`config.mk`:
```
export PLATFORM = ihp-sg13g2
export DESIGN_NAME = jk_excitation_driver
export DESIGN_NICKNAME = d
export VERILOG_FILES = /design/src/rtl/jk_excitation_driver.sv
export SDC_FILE = /design/constraint.sdc
export NUM_CORES = 1
export LEC_CHECK = 0
export ABC_AREA = 1
export BUFFER_PORTS_ARGS = -buffer_cell sg13g2_buf_2
export CORE_MARGIN = 24
export CORE_UTILIZATION = 60
export CTS_CLUSTER_DIAMETER = 40
export DETAILED_ROUTE_END_ITERATION = 7
export PLACE_DENSITY = 0.91
export SLEW_MARGIN = 20
export SYNTH_ARGS = -nofsm -noshare
export SYNTH_HDL_FRONTEND = slang
export SYNTH_SLANG_ARGS = --single-unit
```
`constraint.sdc`:
```
create_clock -name clk -period 1.81 [get_ports clk]
set_clock_uncertainty 0.15 [all_clocks]
set_input_delay 0.181 -clock clk [delete_from_list [all_inputs] [get_ports clk]]
set_output_delay 0.181 -clock clk [all_outputs]
set_load 0.01 [all_outputs]
```
`src/rtl/jk_excitation_driver.sv`:
```
// Converts a stream of desired Q bits into registered J/K drives for an external
// JK flop, then checks the flop's fed-back Q one cycle after each drive.
module jk_excitation_driver #(
  parameter int DEPTH   = 4,
  parameter bit DC_FILL = 1'b0,
  parameter int CW      = 8
) (
  input  logic          clk,
  input  logic          reset,
  input  logic          tgt_valid,
  input  logic          tgt_bit,
  output logic          tgt_ready,
  input  logic          q_fb,
  output logic          J,
  output logic          K,
  output logic          drive_valid,
  output logic          q_model,
  output logic          err,
  output logic [CW-1:0] err_count,
  output logic          busy
);

  localparam int AW = (DEPTH > 1) ? $clog2(DEPTH) : 1;

  typedef enum logic [1:0] {IDLE, DRIVE, CHECK} state_t;

  state_t        state;
  logic          mem [DEPTH];
  logic [AW-1:0] wr_ptr;
  logic [AW-1:0] rd_ptr;
  logic [AW:0]   count;

  logic push;
  logic pop;
  logic head;
  logic q_cur;
  logic mismatch;
  logic j_next;
  logic k_next;

  assign tgt_ready = (count != (AW+1)'(DEPTH));
  assign push      = tgt_valid && tgt_ready;
  assign pop       = ((state == IDLE) || (state == CHECK)) && (count != '0);
  assign head      = mem[rd_ptr];
  assign busy      = (count != '0) || (state != IDLE);
  assign mismatch  = (state == CHECK) && (q_fb != q_model);

  // A pop straight out of CHECK must excite from the flop's real state, so the
  // fed-back Q stands in for the model there (it equals the model unless resyncing).
  assign q_cur  = (state == CHECK) ? q_fb : q_model;
  assign j_next = q_cur ? DC_FILL : head;
  assign k_next = q_cur ? ~head   : DC_FILL;

  // NOTE: FIFO storage carries no reset; the pointers and count define which
  // entries are valid, so flushing them is enough and the array stays plain RAM.
  always_ff @(posedge clk) begin
    if (push) mem[wr_ptr] <= tgt_bit;
  end

  // NOTE: every register here uses <= so all of them see the same pre-edge
  // values; the later q_model assignment on a pop intentionally wins a resync.
  always_ff @(posedge clk) begin
    if (reset) begin
      state       <= IDLE;
      wr_ptr      <= '0;
      rd_ptr      <= '0;
      count       <= '0;
      J           <= 1'b0;
      K           <= 1'b0;
      drive_valid <= 1'b0;
      q_model     <= 1'b0;
      err         <= 1'b0;
      err_count   <= '0;
    end else begin
      if (push) wr_ptr <= wr_ptr + 1'b1;
      if (pop)  rd_ptr <= rd_ptr + 1'b1;
      case ({push, pop})
        2'b10:   count <= count + 1'b1;
        2'b01:   count <= count - 1'b1;
        default: count <= count;
      endcase

      err <= mismatch;
      if (mismatch && (err_count != '1)) err_count <= err_count + 1'b1;

      J           <= 1'b0;
      K           <= 1'b0;
      drive_valid <= 1'b0;

      case (state)
        IDLE, CHECK: begin
          if (mismatch) q_model <= q_fb;
          if (pop) begin
            state       <= DRIVE;
            J           <= j_next;
            K           <= k_next;
            drive_valid <= 1'b1;
            q_model     <= head;
          end else begin
            state <= IDLE;
          end
        end
        DRIVE:   state <= CHECK;
        default: state <= IDLE;
      endcase
    end
  end

endmodule

```
# Word-level counts from Yosys, hierarchy flattened
# Memories as Yosys holds them, arrays and structs flattened. A register that Yosys moved wholly into a read port is not among the register bits.
# Index checks and enable logic that the tools add are counted.
[totals]
ram_bits = 4
memories = 1
input_bits = 5
regBits = 22
[classes]
bitwise = 4
n_eq_ne = 7
n_addsub = 5
muxes = 11
n_reduce_logical = 16
[mem_list]
columns = ["name", "words", "word_bits", "read_ports", "rd_ports_with_merged_regs", "wr", "line", "text"]
rows = [
  ["mem", 4, 1, 1, 1, 1, "28", "logic mem [DEPTH];"],
]
[op_table]
columns = ["cell", "count"]
rows = [
  ["adder 8 x 1 -> 8 bit (second input constant)", 1],
  ["!= test 8 bit (second input constant)", 1],
  ["OR reduction 4 bit", 2],
  ["2-to-1 mux 1 bit", 7],
  ["one-hot mux 3 bit (2 select lines)", 1],
  ["nonzero test 2 bit", 3],
  ["adder 2 x 1 -> 2 bit (second input constant)", 2],
  ["== test 2 x 1 -> 1 bit (second input constant)", 2],
  ["== test 2 bit (second input constant)", 2],
  ["logical AND 1 bit", 4],
  ["2-to-1 mux 2 bit", 2],
  ["inverter 1 bit", 4],
  ["one-hot mux 2 bit (2 select lines)", 1],
  ["OR reduction 2 bit", 2],
  ["adder 3 x 1 -> 3 bit (second input constant)", 1],
  ["!= test 3 bit (second input constant)", 1],
  ["nonzero test 3 bit", 1],
  ["subtractor 3 x 1 -> 3 bit (second input constant)", 1],
  ["logical NOT 2 bit", 1],
  ["logical OR 1 bit", 2],
  ["AND reduction 2 bit", 1],
  ["!= test 1 bit", 1],
]

# Longest topological paths before layout
# Gate-level depths: netlist (run 1).
[depth]
ltp_word = 5
depth_mapped = 9
depth_no_buf = 9

# Worst setup path after synthesis (run 1)
# Ideal clock, no wire load.
[synth_path]
kind = "flip-flop to flip-flop"
start = "reg err_count[0]"
end = "reg err_count[0]"
path_buffers = 0
path_slack_ns = 0.611
t_required_ns = 1.540
t_arrival_ns = 0.928
period_less_slack_ns = 1.199
setup_time_ns = 0.120
stages_incl_launch_ff = 7
path_cell_list = "dfrbpq_1 -> nand3_1 -> nor3_2 -> nand4_1 -> nand3_1 -> nand2_1 -> nor2_1"
[synth_between]
elab_chain_len = 2
word_cells_on_any_way = 3
classes_between = "1 x add/sub; 1 x eq/ne; 1 x reduce/logical"
[synth_lines]
columns = ["item", "line", "text"]
rows = [
  ["start: declaration", "19", "output logic [CW-1:0] err_count,"],
  ["start signal: assignment", "84", "if (mismatch && (err_count != '1)) err_count <= err_count + 1'b1;"],
  ["branches (longest 2 deep; another with adder 8 x 1 -> 8 bit)", "--", ""],
]
# Several ways; the timed one is not identified.
# A chain may end at the register's enable or synchronous reset.

# Worst setup path in the final report (run 1)
[layout_path]
start = "reg err_count[0]"
end = "reg err_count[1]"
# The elaborated chain is that of the path after synthesis.

==> flow_metrics.py, run 1 <==
metrics = {
    "run_status": {
        "outcome": "finished, final reports clean",
    },
    "critical_path": {
        "cp-start-kind": "register",
        "worst_ep_arrival_time_ps": 1360,
        "cp_top_family": "simple AND/OR/NAND/NOR gates",
        "crit_cells": 6,
        "crit_fanout": 6,
        "cp.required_ps": 1750,
        "path_buf_inv": 0,
        "crit_type": "register to register",
        "crit_top_cell": "nand3_1",
        "r2r_cells": 6,
        "slowest_delay_ps": 330,
        "cp_slowest_cell": "nand4_1",
        "end_kind": "register",
        "cp_cell_sequence": "nand3_1 -> nor3_2 -> nand4_1 -> nand3_1 -> nand2_1 -> nor2_1",
    },
    "timing": {
        "holdWs_ps": 53.86,
        "fmax_mhz": 701.4,
        "setup_tns_ps": 0,
        "drv_fanout": 0,
        "hold_viol_final": 0,
        "slew_viol_final": 0,
        "worstMarginPinSlew_ps": 317.3,
        "min_period_over_period": 0.7877,
        "relSlewSlack": 0.8734,
        "setup-violations-final": 0,
        "layout_min_cycle_time_ps": 1426,
        "rsz0062_at_grt": "no",
    },
    "global_route": {
        "grt_usage": 0.04730,
        "grt_pass1_vias": 1079,
        "grt_max_degree": 9,
        "antenna_found_initial": 0,
        "grt_first_pass_wirelength_um": 6436,
        "overflow": 0,
    },
    "logic_synthesis": {
        "synth_cell_types": 21,
        "synth_area_leaders": "dfrbpq_1 57%, nand2_1 7.5%, nand3_1 6.0%",
        "synthCells": 154,
        "syn_area_sq_mm": 0.002422,
        "synth_xor_area_frac": 0.02996,
        "synthTopCellsByCount": "28 x dfrbpq_1, 25 x nand2_1, 18 x inv_1, 16 x nand3_1, 16 x nor2_1",
        "yosys.area_share.simple": 0.2539,
        "syn_avg_cell_area_sq_um": 15.73,
        "ys_seq_area_frac": 0.5663,
        "ys_warn_count": 1,
        "synth-seq-cells": 28,
        "synth.largest_area_cell": "dfrbpq_1",
        "synth_comb_area_leader": "simple AND/OR/NAND/NOR gates",
        "synth_mux_area_frac": 0.007491,
        "synth_top_area_share": 0.5663,
        "post-synth-top-count-cell": "dfrbpq_1",
        "ys.flop_type": "dfrbpq_1",
        "synth_compound_area_frac": 0.08989,
    },
    "clock_tree": {
        "clkSinkCount": 28,
        "post_cts_resized": 0,
        "cts_tree": "built",
        "clock_latency_ps": 210,
        "cts_buffer_depth": 2,
        "htree_levels": 2,
        "cts_root_buf": "buf_2",
        "cts_hold_buf": 1,
        "cts_made_buffers": 5,
        "clk_pin_slew_worst_paths_ps": 70,
        "cts_setup_buffers": 0,
    },
    "route": {
        "drtPass1Iterations": 4,
        "post_drt_wl_per_cell_um": 18.76,
        "ant_nets": 0,
        "drc": 0,
        "via_count": 1142,
        "drtIter0Drc": 41,
        "vias_per_cell": 5.544,
        "wl_um": 3865,
    },
    "power": {
        "p_leak_nw": 73.75,
        "power_density_mw_per_mm2": 558.7,
        "ir_worst_vdd_uv": 10300,
    },
    "worst_hold_path": {
        "holdCritPathClass": "input pin to register",
        "min_path_cells": 3,
    },
    "layout": {
        "drive_above_1_share": 0.1311,
        "num_antenna_cells": 0,
        "syn2layout_area_growth_pct": 17.75,
        "nNetsFinal": 213,
    },
    "place": {
        "place_congestion": 0.5194,
        "port_buffers": 19,
        "post-dp-hpwl_um": 3148,
    },
    "floorplanning": {
        "taps": 0,
        "boundaryPins": 20,
        "std_cell_rows": 16,
        "die_y_um": 111.5,
        "start_util": 0.6321,
        "dieArea_sq_mm": 0.01244,
        "core_sq_mm": 0.003832,
        "die-width_um": 111.5,
    },
    "run": {
        "maxCapViolCount": 0,
    },
}
==> placed cells by master, fill, tap and decap left out <==
cell type       n
buf_1           2
o21ai_1        12
nor4_1          1
nand3b_1        1
xnor2_1         4
nor2_2          1
dfrbpq_1       28
buf_2          24
mux2_1          1
nand2b_1        1
inv_2           1
nor3_2          1
dlygate4sd3_1   1
tiehi          28
nand2_1        25
nor2_1         16
nor2b_1         3
inv_1          18
nand4_1         2
nor3_1          7
a21oi_1        12
xor2_1          1
nand3_1        16
==> final timing paths <==
path                                                start                   endpoint  slack (ps)
worst max-delay path            err_count[0]$_SDFFE_PP0P_  err_count[1]$_SDFFE_PP0P_         380
worst min register to register        state[1]$_SDFF_PP0_        state[1]$_SDFF_PP0_         120
worst max register to register  err_count[0]$_SDFFE_PP0P_  err_count[1]$_SDFFE_PP0P_         380
worst min-delay path                              tgt_bit           mem[3]$_DFFE_PP_          50
==> layer usage <==
layer | share of wire | track usage | wire length [um] | vias up
Metal2 | 0.56 | 0.1270 | 2163 | 511
Metal4 | 0.039 | 0.001151 | 149 | 0
Metal3 | 0.40 | 0.06841 | 1552 | 28
Metal5 | 0 | 0 | 0 | -
Metal1 | - | - | - | 603
==> cells by family (layout without fill, tap and decap cells) <==
kind of cell,after synthesis,after routing
AO/OA/AOI/OAI,24,24
multiplexers,1,1
other,1,28
buffers and inverters,21,46
AND/OR/NAND/NOR,74,74
flip-flops,28,28
XOR/XNOR,5,5
==> metrics by stage <==
stage	setup slack [ps]	util	cells	total power [W]	area (sq um)
floorplan	611.2	-	181	0.001323	2618
global placement	548.0	0.7282	200	0.001420	2791
detailed placement	408.4	0.7282	200	0.001442	2791
CTS	374.9	0.7443	206	0.001603	2852
global route	207.0	0.7443	206	0.001681	2852
finish	384.2	0.7443	206	0.001594	2852
==> worst reg2reg max path, delay by kind of cell, from the launching register on <==
family           cells  stage delay [ps]
DFF                  1              260
and+or+nand+nor      6              910
==> where the power goes <==
group / switching, W / internal, W / total, W
logic: 0.000209 / 0.000138 / 0.000347
registers: 0.0000605 / 0.00102 / 0.00108
clock network: 0.000115 / 0.0000556 / 0.000170
==> area by class of cell <==
type,count,area (sq um)
Clock buffer,5,45.36
Fill cell,172,979.8
Inverter,19,105.2
Multi-Input combinational cell,104,923.5
Sequential cell,28,1372
Tie cell,28,203.2
Timing Repair Buffer,22,203.2
==> flip-flops by register name, summed over array words and instances, names as in the netlist, named ones only <==
signal       flops
q_model          1
wr_ptr           2
rd_ptr           2
K                1
mem              4
count            3
err_count        8
J                1
err              1
state            2
drive_valid      1
Power figures use the tool's default switching activity.
==> run 2: changes to the inputs <==
- CORE_UTILIZATION: 60 -> 50
- PLACE_DENSITY: 0.91 -> 0.82
- clock period: 1.81 -> 1.1 ns (I/O delays scaled with it)
==> flow_metrics.py, run 2 (synthesis results as in run 1) <==
metrics = {
    "run_status": {
        "outcome": "finished, violations left",
        "violations": "setup timing",
    },
    "layout": {
        "num_antenna_cells": 0,
        "fillers": 211,
        "reg.largest.list": "err_count x8, mem x4, count x3",
        "largest_reg_flops": 8,
        "nNetsFinal": 236,
        "top_register": "err_count",
        "stdcell_count": 232,
        "final_common_cell": "tiehi",
        "syn2layout_area_growth_pct": 31.54,
        "layout_common_cells": "28 x tiehi, 24 x dfrbpq_1, 23 x buf_1",
        "drive_above_1_share": 0.2328,
        "stdcell_area_sq_mm": 0.003186,
    },
    "floorplanning": {
        "boundaryPins": 20,
        "taps": 0,
        "start_util": 0.5416,
        "die-width_um": 117.6,
        "die_y_um": 117.6,
        "dieArea_sq_mm": 0.01383,
        "std_cell_rows": 17,
        "core_sq_mm": 0.004473,
    },
    "place": {
        "place_ws_ps": -72.73,
        "place_congestion": 0.5074,
        "port_buffers": 19,
        "post-dp-hpwl_um": 3530,
        "dp_cells": 215,
        "place_area_sq_mm": 0.002905,
    },
    "global_route": {
        "antenna_found_initial": 0,
        "grt_max_degree": 9,
        "grt_pass1_vias": 1254,
        "overflow": 0,
        "grt_first_pass_wirelength_um": 7596,
        "grt_usage": 0.04987,
    },
    "timing": {
        "worstMarginPinSlew_ps": 184.1,
        "min_period_over_period": 1.099,
        "setup-violations-final": 8,
        "layout_min_cycle_time_ps": 1208,
        "setup_tns_ps": -531.9,
        "worst_slack_ps": -108.4,
        "holdWs_ps": 38.43,
        "slew_viol_final": 0,
        "relSlewSlack": 0.9266,
        "hold_viol_final": 0,
        "drv_fanout": 0,
        "rsz0062_at_grt": "yes",
        "fmax_mhz": 827.5,
    },
    "critical_path": {
        "worstReg2RegStart": "err_count[2]$_SDFFE_PP0P_",
        "crit_start": "err_count[2]$_SDFFE_PP0P_",
        "crit_type": "register to register",
        "cp-start-kind": "register",
        "worst_ep_arrival_time_ps": 1140,
        "end_kind": "register",
        "crit_fanout": 6,
        "cp.required_ps": 1030,
    },
    "worst_hold_path": {
        "hp-start": "reset",
        "holdCritPathClass": "input pin to register",
    },
    "route": {
        "vias_per_cell": 5.461,
        "drtPass1Iterations": 4,
        "via_count": 1267,
        "post_drt_wl_per_cell_um": 20.21,
        "drtIter0Drc": 74,
        "drc": 0,
        "wl_um": 4688,
        "ant_nets": 0,
    },
    "run": {
        "maxCapViolCount": 0,
    },
    "power": {
        "ir_worst_vdd_uv": 27320,
        "power_density_mw_per_mm2": 920.7,
        "p_leak_nw": 97.04,
    },
    "clock_tree": {
        "cts_tree": "built",
        "cts_root_buf": "buf_4",
        "cts_buffer_depth": 2,
        "htree_levels": 2,
        "clk_pin_slew_worst_paths_ps": 50,
        "clkSinkCount": 28,
        "cts_made_buffers": 5,
        "clock_latency_ps": 200,
    },
}
## run 2: worst paths after layout
| kind | cells after the start | slack (ps) | to |
|---|---|---|---|
| worst min register to register | 1 | 120 | state[1]$_SDFF_PP0_ |
| worst min-delay path | 4 | 40 | err_count[0]$_SDFFE_PP0P_ |
| worst max-delay path | 8 | -110 | err_count[3]$_SDFFE_PP0P_ |
| worst max register to register | 8 | -110 | err_count[3]$_SDFFE_PP0P_ |
## run 2: layout make-up
type | count | area, sq um | share of cell area
inverters | 19 | 108.9 | 0.03417
repair buffers | 45 | 401.0 | 0.1259
tie cells | 28 | 203.2 | 0.06378
multi-input cells | 104 | 999.7 | 0.3138
flip-flops and latches | 28 | 1379 | 0.4328
clock buffers | 8 | 94.35 | 0.02961
## run 2: repair_timing
item | CTS | global route
pin swaps | 7 | 8
hold buffers | 2 | 0
resized for setup | 11 | 14
setup endpoints to repair | 13 | 20
cloned | 0 | 0
setup buffers | 4 | 5
hold endpoints to repair | 8 | 0
## run 2: worst max-delay path, stage by stage (launching register included)
cell and delay [ps]:
dfrbpq_2 190, nand3_1 120, nor3_2 140, buf_1 110, nand4_1 80, buf_2 130
buf_1 80, nand3_1 40, a21oi_1 60
## run 2: metrics by stage
step                        util  total power, W
final                     0.7124        0.002934
after global routing      0.7124        0.003086
after CTS                 0.6949        0.002889
after detailed placement  0.6495        0.002439
after global placement    0.6495        0.002392
after floorplan                -        0.002180
## run 2: power breakdown
group / internal, W / switching [W] / total (W)
clock: 0.000199 / 0.000217 / 0.000415
sequential: 0.00168 / 0.0000906 / 0.00178
combinational: 0.000305 / 0.000438 / 0.000743
total: 0.00219 / 0.000745 / 0.00293
## run 2: routing by layer
layer	up-vias	track usage	wire length, um
Metal4	0	0.001347	273
Metal3	56	0.06992	1893
Metal5	-	0	0
Metal1	658	-	-
Metal2	553	0.1364	2521
==> run 3: changes to the inputs <==
- CORE_UTILIZATION: 50 -> 56
- PLACE_DENSITY: 0.82 -> 0.86
- TNS_END_PERCENT: unset -> 10
- clock period: 1.1 -> 1.3 ns (I/O delays scaled with it)
==> flow_metrics.py, run 3 (synthesis results as in run 1) <==
metrics = {
    "timing": {
        "worst_slack_ps": 15.73,
        "slew_viol_final": 0,
        "setup-violations-final": 0,
        "rsz0062_at_grt": "yes",
        "fmax_mhz": 778.7,
        "worstMarginPinSlew_ps": 164.3,
        "hold_viol_final": 0,
        "drv_fanout": 0,
        "relSlewSlack": 0.9345,
        "holdWs_ps": 50.78,
        "layout_min_cycle_time_ps": 1284,
        "setup_tns_ps": 0,
        "min_period_over_period": 0.9879,
    },
    "global_route": {
        "overflow": 0,
        "antenna_found_initial": 0,
        "grt_pass1_vias": 1164,
        "grt_usage": 0.04838,
        "grt_max_degree": 9,
        "grt_first_pass_wirelength_um": 6976,
    },
    "power": {
        "ir_worst_vdd_uv": 10350,
        "p_sw_frac": 0.2541,
        "p_int_w": 0.001742,
        "pwr-share-seq": 0.640,
        "power_switching_w": 0.0005936,
        "pwr-share-comb": 0.258,
        "power_density_mw_per_mm2": 771.3,
        "p_leak_nw": 72.99,
        "power_frac_clock": 0.103,
    },
    "critical_path": {
        "worstReg2RegStart": "err_count[2]$_SDFFE_PP0P_",
        "r2r_end": "err_count[1]$_SDFFE_PP0P_",
        "end_kind": "register",
        "rrSetupSlack_ps": 20,
        "crit_fanout": 6,
        "worst_ep_arrival_time_ps": 1230,
        "cp.required_ps": 1250,
        "crit_start": "err_count[2]$_SDFFE_PP0P_",
        "crit_type": "register to register",
        "cp-start-kind": "register",
        "r2r_cells": 7,
    },
    "run": {
        "maxCapViolCount": 0,
    },
    "place": {
        "post-dp-hpwl_um": 3420,
        "port_buffers": 19,
        "place_ws_ps": -37.41,
        "place_congestion": 0.4941,
    },
    "clock_tree": {
        "cts_tree": "built",
        "clock_latency_ps": 200,
        "clk_pin_slew_worst_paths_ps": 70,
        "clkSinkCount": 28,
        "cts_buffer_depth": 2,
        "htree_levels": 2,
        "cts_root_buf": "buf_2",
        "cts_made_buffers": 5,
    },
    "layout": {
        "num_antenna_cells": 0,
        "layout_common_cells": "28 x tiehi, 26 x dfrbpq_1, 25 x buf_2",
        "largest_reg_flops": 8,
        "syn2layout_area_growth_pct": 25.02,
        "reg.largest.list": "err_count x8, mem x4, count x3",
        "nNetsFinal": 232,
        "top_register": "err_count",
        "final_common_cell": "tiehi",
        "drive_above_1_share": 0.1644,
    },
    "run_status": {
        "outcome": "finished, final reports clean",
    },
    "floorplanning": {
        "dieArea_sq_mm": 0.01294,
        "die-width_um": 113.8,
        "std_cell_rows": 16,
        "taps": 0,
        "die_y_um": 113.8,
        "core_sq_mm": 0.003977,
        "start_util": 0.6090,
        "boundaryPins": 20,
    },
    "route": {
        "vias_per_cell": 5.596,
        "drtPass1Iterations": 4,
        "drtIter0Drc": 110,
        "drc": 0,
        "wl_um": 4519,
        "ant_nets": 0,
        "post_drt_wl_per_cell_um": 20.08,
        "via_count": 1259,
    },
    "worst_hold_path": {
        "min_to": "err$_SDFF_PP0_",
        "holdCritPathClass": "input pin to register",
        "min_path_cells": 4,
        "hp-start": "q_fb",
    },
}
[run 3: layer usage]
layer,wire length [um],vias up,track usage
Metal5,0,-,0
Metal3,1794,51,0.06746
Metal4,233,0,0.001493
Metal2,2491,563,0.1328
Metal1,-,645,-
[run 3: layout make-up]
class	count	area (sq um)
clock buffers	5	45.36
fillers	184	948.9
multi-input cells	104	943.5
flip-flops and latches	28	1375
inverters	19	108.9
tie cells	28	203.2
repair buffers	41	352.0
[run 3: power by group through the flow]
stage                     clock network, W  logic, W  registers [W]
after global routing              0.000280  0.000679        0.00150
after detailed placement                 0  0.000503        0.00152
after floorplan                          0  0.000330        0.00151
final                             0.000240  0.000602        0.00149
after CTS                         0.000251  0.000509        0.00149
after global placement                   0  0.000479        0.00151
[run 3: timing repair]
action / 4_1_cts / 5_1_grt
pin swaps: 2 / 5
setup buffers: 2 / 10
gates resized for setup: 0 / 10
hold buffers: 2 / 0
endpoints found under the hold margin: 7 / 0
gates cloned: 0 / 0
endpoints found under the setup margin: 6 / 9
[run 3: critical path: stages (launching register included)]
cell and delay (ps):
dfrbpq_2 210, nand3_1 140, nor3_2 140, nand3_1 180, nand2_2 140, nand2_1 100
nor2_1 70, nor2_1 50
[run 3: worst max path at each step]
stage and to:
6_report err_count[1]$_SDFFE_PP0P_, 5_1_grt err_count[2]$_SDFFE_PP0P_, 4_1_cts count[1]$_SDFFE_PP0P_, 3_5_place_dp err_count[0]$_SDFFE_PP0P_, 3_3_place_gp count[1]$_SDFFE_PP0P_, 2_1_floorplan err_count[0]$_SDFFE_PP0P_
[run 3: stage by stage]
step                        util  std cells  area (sq um)  total power, W
after global placement    0.7126        206          2834        0.001985
after floorplan                -        181          2618        0.001842
after detailed placement  0.7126        206          2834        0.002018
final                     0.7614        225          3028        0.002336
after CTS                 0.7359        215          2927        0.002248
after global routing      0.7614        225          3028        0.002463
